`config.mk`:
```
export PLATFORM = ihp-sg13g2
export DESIGN_NAME = cdc_hs_tx
export DESIGN_NICKNAME = d
export VERILOG_FILES = /design/src/rtl/cdc_hs_tx.sv
export SDC_FILE = /design/constraint.sdc
export NUM_CORES = 1
export LEC_CHECK = 0
export ABC_CLOCK_PERIOD_IN_PS = 1600
export BUFFER_PORTS_ARGS = -buffer_cell sg13g2_buf_2
export CAP_MARGIN = 20
export CORE_AREA = 22 22 88 91
export CTS_BUF_LIST = sg13g2_buf_8
export CTS_CLUSTER_DIAMETER = 30
export DETAILED_ROUTE_END_ITERATION = 10
export DIE_AREA = 0 0 110 113
export GPL_TIMING_DRIVEN = 0
export PLACE_DENSITY = 0.93
export SKIP_CTS_REPAIR_TIMING = 1
export SLEW_MARGIN = 20
export SYNTH_ARGS = -nofsm -noshare
export SYNTH_HDL_FRONTEND = slang
export SYNTH_SLANG_ARGS = --single-unit
```
`constraint.sdc`:
```
create_clock -name clk -period 1.6 [get_ports clk]
set_clock_uncertainty 0.15 [all_clocks]
set_input_delay 0.08 -clock clk [delete_from_list [all_inputs] [get_ports clk]]
set_output_delay 0.08 -clock clk [all_outputs]
set_load 0.1 [all_outputs]
```
`src/rtl/cdc_hs_tx.sv`:
```
// cdc_hs_tx: source end of a 4-phase req/ack clock-domain-crossing handshake.
// Holds tx_data stable for the whole transfer and synchronizes rx_ack into clk.
module cdc_hs_tx #(
   parameter int unsigned DATA_W      = 8,
   parameter int unsigned SYNC_STAGES = 2,
   parameter int unsigned TIMEOUT     = 0
) (
   input  logic              clk,
   input  logic              rst,
   input  logic              in_valid,
   output logic              in_ready,
   input  logic [DATA_W-1:0] in_data,
   output logic              tx_req,
   output logic [DATA_W-1:0] tx_data,
   input  logic              rx_ack,
   output logic              done,
   output logic              busy,
   output logic              err,
   input  logic              err_clr,
   output logic [15:0]       xfer_cnt
);

   typedef enum logic [1:0] {StIdle, StReq, StDrop} state_e;

   state_e                 state_q, state_d;
   logic [SYNC_STAGES-1:0] ack_sync_q;
   logic                   ack_s;
   logic                   tx_req_q, tx_req_d;
   logic [DATA_W-1:0]      tx_data_q, tx_data_d;
   logic                   done_q, done_d;
   logic                   err_q, err_d;
   logic [15:0]            xfer_cnt_q, xfer_cnt_d;
   logic                   to_hit;

   assign ack_s    = ack_sync_q[SYNC_STAGES-1];
   assign in_ready = (state_q == StIdle) && !ack_s;
   assign busy     = (state_q != StIdle);
   assign tx_req   = tx_req_q;
   assign tx_data  = tx_data_q;
   assign done     = done_q;
   assign err      = err_q;
   assign xfer_cnt = xfer_cnt_q;

   always_comb begin
      state_d    = state_q;
      tx_req_d   = tx_req_q;
      tx_data_d  = tx_data_q;
      done_d     = 1'b0;
      xfer_cnt_d = xfer_cnt_q;
      case (state_q)
         StIdle: begin
            if (in_valid && in_ready) begin
               tx_data_d = in_data;
               tx_req_d  = 1'b1;
               state_d   = StReq;
            end
         end
         StReq: begin
            if (ack_s) begin
               tx_req_d = 1'b0;
               state_d  = StDrop;
            end
         end
         StDrop: begin
            if (!ack_s) begin
               done_d     = 1'b1;
               xfer_cnt_d = xfer_cnt_q + 16'd1;
               state_d    = StIdle;
            end
         end
         default: state_d = StIdle;
      endcase
   end

   // Clear has priority so software can always acknowledge an error.
   always_comb begin
      err_d = err_q;
      if (err_clr) begin
         err_d = 1'b0;
      end else if (to_hit) begin
         err_d = 1'b1;
      end
   end

   always_ff @(posedge clk or posedge rst) begin
      if (rst) begin
         state_q    <= StIdle;
         ack_sync_q <= '0;
         tx_req_q   <= 1'b0;
         tx_data_q  <= '0;
         done_q     <= 1'b0;
         err_q      <= 1'b0;
         xfer_cnt_q <= '0;
      end else begin
         state_q    <= state_d;
         ack_sync_q <= {ack_sync_q[SYNC_STAGES-2:0], rx_ack};
         tx_req_q   <= tx_req_d;
         tx_data_q  <= tx_data_d;
         done_q     <= done_d;
         err_q      <= err_d;
         xfer_cnt_q <= xfer_cnt_d;
      end
   end

   if (TIMEOUT > 0) begin : g_timeout
      localparam int unsigned CntW = $clog2(TIMEOUT + 1);
      localparam logic [CntW-1:0] CntMax = CntW'(TIMEOUT - 1);

      logic [CntW-1:0] cnt_q, cnt_d;

      // Only a wait phase that fails to advance ages; the FSM never aborts.
      assign to_hit = (state_q != StIdle) && (state_d == state_q) && (cnt_q == CntMax);

      always_comb begin
         cnt_d = cnt_q;
         if ((state_d != state_q) || (state_q == StIdle)) begin
            cnt_d = '0;
         end else if (cnt_q != CntMax) begin
            cnt_d = cnt_q + 1'b1;
         end
      end

      always_ff @(posedge clk or posedge rst) begin
         if (rst) begin
            cnt_q <= '0;
         end else begin
            cnt_q <= cnt_d;
         end
      end
   end else begin : g_no_timeout
      assign to_hit = 1'b0;
   end

endmodule

```
Word level (Yosys, flattened, before mapping). Index checks and enable logic that the tools add are counted.

Reductions and logical operators: 10. Muxes and demuxes: 10. Bitwise gates (word level): 1. $add $sub $neg: 1. Eq/ne operators: 5.

Operator list (number): adder 16 x 1 -> 16 bit, second input constant (1); 2-to-1 mux 2 bit (3); case mux 2 bit (3 select lines) (1); AND reduction 3 bit (2); 2-to-1 mux 1 bit (5); != test 2 bit, second input constant (2); AND reduction 2 bit (2); nonzero test 2 bit (2); == test 2 x 1 -> 1 bit, second input constant (1); == test 2 bit, second input constant (1); logical AND 1 bit (2); logical NOT 2 bit (1); != test 2 x 1 -> 1 bit, second input constant (1); case mux 1 bit (2 select lines) (1); logical NOT 1 bit (1); inverter 1 bit (1).

Register bits after elaboration: 31. Output and inout bits: 29.

Logic depth before layout (Yosys ltp). Gate-level depths: netlist of the first run.

Depth after elaboration: 5. Mapped depth: 4. Gate-level depth less buffers: 4.

Least setup slack after synthesis of the first run. Ideal clock, no wire load.

Kind: flip-flop to flip-flop. From: reg state_q[1]. To: reg tx_data_q[0] (netlist: tx_data[0]). Stages on the path, launching flop included: 5. Library setup time: 0.124 ns. Path slack: -0.374 ns. Arrival: 1.700 ns. Clock period less this slack: 1.974 ns. Data required time: 1.326 ns. Path buffers: 0. Cells stage by stage: dfrbpq_1 > or2_2 > nor2_1 > nand2_2 > mux2_1.

Longest elaborated chain between the ends: 4.

Ends and longest elaborated chain: from (decl) (line 25) `state_e state_q, state_d;`; from (signal assigned) (line 87) `state_q <= StIdle;`; from (signal assigned) (line 95) `state_q <= state_d;`; logical NOT 2 bit (line 36) `assign in_ready = (state_q == StIdle) && !ack_s;`; logical AND 1 bit (line 36); net in_ready (line 11) `output logic in_ready,`; logical AND 1 bit (line 52) `if (in_valid && in_ready) begin`; AND reduction 2 bit (no source line); to (signal assigned) (line 98) `tx_data_q <= tx_data_d;`; to (decl) (line 29) `logic [DATA_W-1:0] tx_data_q, tx_data_d;`.

The timed path passes the listed nets, and every way through them passes these cells. A chain may end at the register's enable or synchronous reset.

Worst setup path after layout of the first run.
From: reg state_q[0]. To: reg xfer_cnt_q[13] (netlist: xfer_cnt[13]).

Longest elaborated chain between the ends: 2.

Ends and longest elaborated chain: == test 2 bit (line 50) `case (state_q)`; AND reduction 2 bit (no source line); to (signal assigned) (line 101) `xfer_cnt_q <= xfer_cnt_d;`; to (decl) (line 32) `logic [15:0] xfer_cnt_q, xfer_cnt_d;`.

No other way between the ends.

==> results of run 1 <==
==> synthesized netlist by cell type <==
library cell | count | area, µm²
a21oi_1 | 2 | 18.14
and2_1 | 1 | 9.072
and3_1 | 1 | 12.70
and4_1 | 1 | 14.52
buf_1 | 1 | 7.258
dfrbpq_1 | 30 | 1470
inv_1 | 2 | 10.89
mux2_1 | 8 | 145.2
nand2_1 | 5 | 36.29
nand2_2 | 1 | 10.89
nand2b_1 | 1 | 9.072
nand2b_2 | 1 | 14.52
nand3_1 | 7 | 63.50
nand4_1 | 3 | 32.66
nor2_1 | 4 | 29.03
nor2b_1 | 1 | 9.072
nor3_1 | 1 | 9.072
nor4_2 | 1 | 21.77
o21ai_1 | 2 | 18.14
or2_2 | 1 | 10.89
tielo | 1 | 7.258
xnor2_1 | 13 | 188.7
xor2_1 | 3 | 43.55
==> sequential cells by signal, indices dropped and copies added, names as in the netlist <==
name / cells
state_q: 2
done: 1
tx_data: 8
ack_sync_q: 2
tx_req: 1
xfer_cnt: 16
==> kinds of logic after synthesis <==
group	after synthesis
xor gates and xnor gates	16
and+or+nand+nor	29
DFF	30
other	1
AOI/OAI and AO/OA	4
muxes	8
buffers and inverters	3
==> routing by layer <==
layer / share of wire, % / vias up / track usage [%]
Metal4: 1.1 / 0 / 0
Metal2: 59 / 412 / 14.37
Metal3: 40 / 13 / 7.231
Metal1: - / 464 / -
Metal5: 0 / - / 0
==> cell type report <==
type	instances	area [µm²]
Timing Repair Buffer	55	560.7
Clock inverter	2	10.89
Multi-Input combinational cell	57	700.4
Clock buffer	9	212.3
Tie cell	1	7.258
Fill cell	215	1495
Inverter	2	10.89
Buffer	1	7.258
Sequential cell	30	1470
==> how the worst max path moves through the flow <==
| stage | from | endpoint |
|---|---|---|
| 3_3_place_gp | xfer_cnt[0] | xfer_cnt[13] |
| 3_5_place_dp | xfer_cnt[0] | xfer_cnt[13] |
| 2_1_floorplan | state_q[1] | tx_data[0] |
| 6_report | state_q[0] | xfer_cnt[13] |
| 5_1_grt | state_q[0] | xfer_cnt[13] |
| 4_1_cts | state_q[0] | xfer_cnt[13] |
==> critical path, cell delays in order, from the launching register on <==
cell and delay [ps]:
dfrbpq_1 210, nand2b_2 160, nor4_2 190, buf_1 210, nand4_1 170, xnor2_1 120
==> power groups by stage <==
stage               clock network, W  logic (W)  registers, W
floorplan                          0  0.0000979       0.00151
global placement                   0   0.000519       0.00119
detailed placement                 0   0.000528       0.00120
CTS                         0.000631   0.000530       0.00120
global route                0.000658   0.000560       0.00120
finish                      0.000623   0.000539       0.00119
==> through the flow <==
| step | worst slack, ps | utilization [%] | cells | power, W | cell area, µm² |
|---|---|---|---|---|---|
| 2_1_floorplan | 21.33 | - | 91 | 0.001612 | 2195 |
| 5_1_grt | 154.3 | 66.59 | 157 | 0.002422 | 2979 |
| 4_1_cts | 256.1 | 62.94 | 147 | 0.002356 | 2816 |
| 6_report | 274.7 | 66.59 | 157 | 0.002356 | 2979 |
| 3_5_place_dp | 261.1 | 57.95 | 136 | 0.001731 | 2593 |
| 3_3_place_gp | 290.7 | 56.97 | 130 | 0.001714 | 2549 |
==> placed cells by master (no fill, tap or decap), types with 4 or more instances in the layout <==
master,count
xnor2_1,13
buf_2,39
inv_1,4
nand2_1,5
dlygate4sd3_1,10
nand3_1,7
buf_8,9
mux2_1,8
dfrbpq_1,30
buf_1,7
==> impl_metrics.json, run 1 <==
{
  "slew_viol_final": 0,
  "ys_seq_area_share_pct": 67.05,
  "diodes": 0,
  "tap_cells": 0,
  "swShare_pct": 28.68,
  "peakVddDrop_v": 0.005825,
  "synth_seq_cells": 30,
  "grt_pass1_wl_mm": 6.393,
  "critPathLaunchType": "flip-flop",
  "die_h_um": 113,
  "port_buffers": 39,
  "yosys.area_share.simple_pct": 12.91,
  "crit-reg2reg-launch": "state_q[0]",
  "power.density_nw_per_um2": 790.9,
  "syn_inst": 91,
  "finalHoldViolations": 0,
  "firstDrtPassIters": 4,
  "post_drt_wl_per_cell_um": 28.01,
  "num_vias": 889,
  "drv_fanout": 0,
  "rsz0062_at_grt": "false",
  "clk_pin_slew_worst_paths_ps": 20,
  "clock.fmax_mhz": 754.5,
  "worstPathMaxFanout": 8,
  "reg2reg_depth": 5,
  "drive_gt1_share_pct": 33.76,
  "hold_path_depth": 0,
  "totalWireLength_mm": 4.397,
  "p_sw_w": 0.0006759,
  "die_area_um2": 12430,
  "required_ps": 1490,
  "antenna_found_initial": 0,
  "setup_viol": 0,
  "core_area_um2": 4474,
  "fin_nets": 170,
  "hold_class": "flip-flop to flip-flop",
  "worstPathArrival_ps": 1220,
  "status": "complete, no violations",
  "crit_path_end_kind": "flip-flop",
  "rr_endpoint": "xfer_cnt[13]",
  "synth_comb_area_leader": "simple AND/OR/NAND/NOR gates",
  "cap_violations": 0,
  "yosys.cell_types.count": 23,
  "dr_wl_metal4_um": 47,
  "p_seq_share_pct": 50.7,
  "p_clk_share_pct": 26.4,
  "fin_crit_sh_pct": 82.83,
  "antenna_left": 0,
  "grt_util_all_layers_pct": 5.128,
  "num_rows": 18,
  "cts_tree": "done",
  "start_util_pct": 48.99,
  "p_leak_nw": 116.1,
  "ioPinCount": 42,
  "die_x_um": 110,
  "final.setup.tns_ps": 0,
  "drtIter0Drc": 42,
  "tightest_slew_ps": 268.5,
  "synth.area.mux_share_pct": 6.623,
  "slew_headroom_pct": 89.29,
  "synth.cell_area_um2": 2192,
  "dp_hpwl_mm": 3.480,
  "gp_congestion": 0.5308,
  "hp-start": "ack_sync_q[0]",
  "metal2_length_mm": 2.574,
  "timing.hold.ws_ps": 50.11,
  "synth_compound_area_share_pct": 1.656,
  "wl_metal3_mm": 1.775,
  "synth-xor-area-share_pct": 10.60,
  "p_comb_share_pct": 22.9,
  "critical_path_class": "flip-flop to flip-flop",
  "clockRootBuffer": "buf_8",
  "intPower_w": 0.001680,
  "gr-total-overflow": 0,
  "drcViolationCount": 0,
  "vias_per_cell": 5.662,
  "syn_area_per_cell_um2": 24.09,
  "clock_tree.buffer_depth": 2,
  "ys.warnings.count": 1,
  "period_needed_ps": 1325,
  "grt_max_degree": 9,
  "clk_latency_ps": 160,
  "cts_buffers": 9,
  "whs_endpoint": "ack_sync_q[1]",
  "areaGrowthSynthToFinish_pct": 35.93,
  "r2r_slack_ps": 270,
  "cts_num_sinks": 30,
  "htree_levels": 3,
  "synth_nets": 104,
  "grt_pass1_vias": 921
}
Note: power is estimated with default switching activity, not from simulation.
==> inputs of run 2 (changes only) <==
ABC_AREA = 1   (was not set)
ABC_CLOCK_PERIOD_IN_PS = 1340   (was 1600)
CORE_AREA = 22 22 89 92   (was 22 22 88 91)
DIE_AREA = 0 0 111 114   (was 0 0 110 113)
PLACE_DENSITY = 0.92   (was 0.93)
clock period = 1.34 ns   (was 1.6 ns; I/O delays follow)
==> impl_metrics.json, run 2 <==
{
  "post_drt_wl_per_cell_um": 24.90,
  "path_cells": "nor3_2, nand2_2, nor2_2, nand4_1, xnor2_1",
  "final_common_cell": "buf_2",
  "die_x_um": 111,
  "antenna_found_initial": 0,
  "fin_nets": 188,
  "period_needed_ps": 1241,
  "port_buffers": 39,
  "status": "complete, no violations",
  "synth_ff_type": "dfrbpq_1",
  "clock_tree.buffer_depth": 2,
  "synth.most_common_cell": "dfrbpq_1",
  "gp_congestion": 0.5400,
  "die_h_um": 114,
  "antenna_left": 0,
  "ioPinCount": 42,
  "synth.area.top_cells": "dfrbpq_1, mux2_1, nand2_1",
  "areaGrowthSynthToFinish_pct": 37.83,
  "crit_path_end_kind": "flip-flop",
  "critical_path_class": "flip-flop to flip-flop",
  "worstPathArrival_ps": 1130,
  "worstPathMaxFanout": 7,
  "synth_common_cells": "dfrbpq_1, nand2_1, inv_1",
  "grt_util_all_layers_pct": 5.023,
  "fin_crit_sh_pct": 92.64,
  "dp_slack_ps": 65.50,
  "drtIter0Drc": 45,
  "cap_violations": 0,
  "dp_hpwl_mm": 3.349,
  "final_area_um2": 3114,
  "grt_pass1_vias": 990,
  "rsz0062_at_grt": "false",
  "num_rows": 18,
  "num_vias": 965,
  "required_ps": 1230,
  "slew_headroom_pct": 90.66,
  "cts_tree": "done",
  "fillerInstances": 200,
  "critPathLaunchType": "flip-flop",
  "synth_seq_cells": 30,
  "setup_viol": 0,
  "core_area_um2": 4540,
  "die_area_um2": 12650,
  "final_cell_mix": "buf_2, inv_1, dfrbpq_1",
  "vias_per_cell": 5.361,
  "start_util_pct": 49.76,
  "finalHoldViolations": 0,
  "diodes": 0,
  "slew_viol_final": 0,
  "slowest_delay_ps": 220,
  "cpMaxStageDelayCell": "dfrbpq_1",
  "drv_fanout": 0,
  "synth_nets": 123,
  "clk_pin_slew_worst_paths_ps": 30,
  "gr-total-overflow": 0,
  "syn_inst": 110,
  "grt_pass1_wl_mm": 6.559,
  "ys_seq_area_share_pct": 65.06,
  "syn_area_per_cell_um2": 20.54,
  "synth_largest_area_cell": "dfrbpq_1",
  "p_leak_nw": 115.9,
  "tap_cells": 0,
  "synth_top_cell_area_share_pct": 65.06,
  "tightest_slew_ps": 234.1,
  "firstDrtPassIters": 4,
  "synth.cell_area_um2": 2259,
  "htree_levels": 3,
  "placed_cell_area_um2": 2696,
  "ys.warnings.count": 1,
  "cts_num_sinks": 30,
  "yosys.cell_types.count": 23,
  "drive_gt1_share_pct": 40.00,
  "setup_slack_ps": 98.56,
  "power.density_nw_per_um2": 1007,
  "peakVddDrop_v": 0.01157,
  "cts_buffers": 9,
  "clock.fmax_mhz": 805.5,
  "largest_register_ffs": 16,
  "drcViolationCount": 0,
  "clockRootBuffer": "buf_8",
  "clk_latency_ps": 170,
  "grt_max_degree": 9,
  "hold_class": "flip-flop to flip-flop",
  "totalWireLength_mm": 4.482
}
## run 2: final timing paths
kind | start | to | slack, ps | cells after the start
max | ack_sync_q[1] | xfer_cnt[15] | 100 | 5
min | ack_sync_q[0] | ack_sync_q[1] | 40 | 0
max reg2reg | ack_sync_q[1] | xfer_cnt[15] | 100 | 5
min reg2reg | ack_sync_q[0] | ack_sync_q[1] | 40 | 0
max in group asynchronous | rst | xfer_cnt[7] | 500 | 4
min in group asynchronous | rst | tx_req | 200 | 3
## run 2: worst max-delay path, delay by kind of cell, from the launching register on
kind,cells,cell delay (ps)
xor gates and xnor gates,1,130
DFF,1,220
and+or+nand+nor,4,610
## run 2: per-stage QoR
stage          power, W  std cells  utilization (%)  hold WS [ps]  TNS (ps)
2_1_floorplan  0.002168        110                -        -50.77     -2089
3_3_place_gp   0.002329        149            58.59         9.615         0
3_5_place_dp   0.002351        154            59.39         9.305         0
4_1_cts        0.003128        170            64.91        -165.6         0
5_1_grt        0.003230        180            68.59         49.11         0
6_report       0.003136        180            68.59         44.36         0
## run 2: final cells by class
type                    instances  area [µm²]  area share [%]
plain buffers                   2       30.84          0.9907
clock buffers                   9       212.3           6.818
clock inverters                 7       38.10           1.224
inverters                      14       83.46           2.681
multi-input cells              63       698.5           22.44
flip-flops and latches         30        1490           47.84
tie cells                       1       7.258          0.2331
repair buffers                 54       553.4           17.77
## run 2: report_power, final
part / internal (W) / total (W) / switching [W]
registers: 0.00143 / 0.00150 / 0.0000722
logic: 0.000187 / 0.000852 / 0.000665
clock network: 0.000508 / 0.000784 / 0.000276
total: 0.00212 / 0.00314 / 0.00101
## run 2: per-layer routing
| layer | vias up | global-route usage (%) | wire [µm] |
|---|---|---|---|
| Metal2 | 442 | 13.80 | 2599 |
| Metal4 | 0 | 0 | 123 |
| Metal1 | 508 | - | - |
| Metal5 | - | 0 | 0 |
| Metal3 | 15 | 7.259 | 1759 |
## run 2: logic make-up (layout without fill, tap and decap cells)
kind of cell,Yosys count,after routing,share of synthesized area [%]
AND/OR/NAND/NOR,36,36,13.98
flip-flops,30,30,65.06
buffers and inverters,16,86,4.337
AO/OA/AOI/OAI,10,10,4.095
XOR/XNOR,9,9,5.783
multiplexers,8,8,6.426
other,1,1,0.3213
==> inputs of run 3 (changes only) <==
PLACE_DENSITY = 0.87   (was 0.92)
==> impl_metrics.json, run 3 (synthesis gave the netlist of run 2 again) <==
{
  "fin_nets": 188,
  "cap_violations": 0,
  "die_x_um": 111,
  "grt_pass1_wl_mm": 6.631,
  "start_util_pct": 49.76,
  "setup_slack_ps": 69.89,
  "tap_cells": 0,
  "antenna_left": 0,
  "period_needed_ps": 1270,
  "grt_max_degree": 9,
  "slew_headroom_pct": 90.78,
  "worstPathMaxFanout": 7,
  "rr_endpoint": "xfer_cnt[15]",
  "fin_crit_sh_pct": 94.78,
  "clk_latency_ps": 170,
  "post_drt_wl_per_cell_um": 26.17,
  "diodes": 0,
  "place_inst": 155,
  "finalHoldViolations": 1,
  "drtIter0Drc": 29,
  "largest_register_ffs": 16,
  "hold_class": "primary input to flip-flop",
  "r2r_slack_ps": 70,
  "cts_num_sinks": 30,
  "firstDrtPassIters": 4,
  "die_area_um2": 12650,
  "dp_hpwl_mm": 3.517,
  "cts_tree": "done",
  "critPathLaunchType": "flip-flop",
  "drcViolationCount": 0,
  "slew_viol_final": 0,
  "clock.fmax_mhz": 787.3,
  "peakVddDrop_v": 0.01078,
  "clock_tree.buffer_depth": 2,
  "gp_congestion": 0.5042,
  "num_rows": 18,
  "fillerInstances": 204,
  "crit_path_end_kind": "flip-flop",
  "whs_endpoint": "state_q[0]",
  "gr-total-overflow": 0,
  "core_area_um2": 4540,
  "hp-start": "in_valid",
  "tightest_slew_ps": 231.1,
  "totalWireLength_mm": 4.711,
  "status": "finished, violations left",
  "power.density_nw_per_um2": 1009,
  "crit-reg2reg-launch": "state_q[1]",
  "clockRootBuffer": "buf_8",
  "cp-startpoint": "state_q[1]",
  "die_h_um": 114,
  "port_buffers": 39,
  "setup_viol": 0,
  "violations": "negative hold slack",
  "final_common_cell": "buf_2",
  "ioPinCount": 42,
  "grt_util_all_layers_pct": 5.207,
  "post-route-util_pct": 68.39,
  "final_cell_mix": "buf_2, inv_1, dfrbpq_1",
  "timing.hold.ws_ps": -0.02032,
  "required_ps": 1230,
  "cts_buffers": 9,
  "hold_path_depth": 4,
  "critical_path_class": "flip-flop to flip-flop",
  "drive_gt1_share_pct": 40.00,
  "grt_pass1_vias": 977,
  "worstPathArrival_ps": 1160,
  "areaGrowthSynthToFinish_pct": 37.43,
  "antenna_found_initial": 0,
  "htree_levels": 3,
  "fin_cells": 180,
  "dp_slack_ps": 71.01,
  "p_leak_nw": 115.2,
  "reg2reg_depth": 6,
  "drv_fanout": 0,
  "vias_per_cell": 5.500,
  "p_total_w": 0.003131,
  "num_vias": 990,
  "clk_pin_slew_worst_paths_ps": 30
}
-- run 3: cell types whose count changed in the layout (fill, tap and decap cells not counted), sizes merged --
cell         delta
buf             +1
dlygate4sd3     -1
-- run 3: how the worst max path moves through the flow --
| stage | endpoint | slack, ps | cells after the start |
|---|---|---|---|
| global placement | xfer_cnt[15] | 170 | 6 |
| finish | xfer_cnt[15] | 70 | 6 |
| detailed placement | xfer_cnt[15] | 70 | 6 |
| global route | xfer_cnt[15] | -30 | 5 |
| floorplan | tx_data[0] | -230 | 6 |
| CTS | xfer_cnt[15] | 80 | 6 |
-- run 3: worst max-delay path, cell delays in order (launching register included) --
cell and delay, ps:
dfrbpq_1 210, inv_4 50, nor3_2 170, nand2_2 80, nor2_2 140, nand4_1 200, xnor2_1 150
-- run 3: metrics by stage --
step	TNS [ps]	cell area (µm²)
2_1_floorplan	-2089	2306
3_3_place_gp	0	2660
3_5_place_dp	0	2703
4_1_cts	0	2954
5_1_grt	-29.93	3104
6_report	0	3104
-- run 3: report_power, final --
group	total, W	internal [W]	switching, W
clock network	0.000776	0.000507	0.000269
registers	0.00150	0.00143	0.0000702
logic	0.000858	0.000186	0.000671
total	0.00313	0.00212	0.00101
-- run 3: layer usage --
layer   routed length [µm]  vias to the layer above  global-route usage, %
Metal1                   -                      506                      -
Metal2                2966                      459                  16.30
Metal3                1625                       25                  6.092
Metal4                 118                        0                      0
Metal5                   0                        -                      0
-- run 3: cell type report --
type / instances / area [µm²] / area share (%)
sequential: 30 / 1490 / 47.98
multi-input combinational: 63 / 698.5 / 22.50
timing repair buffer: 54 / 544.3 / 17.53
clock buffer: 9 / 212.3 / 6.838
inverter: 14 / 83.46 / 2.688
clock inverter: 7 / 38.10 / 1.227
buffer: 2 / 30.84 / 0.9936
tie: 1 / 7.258 / 0.2338
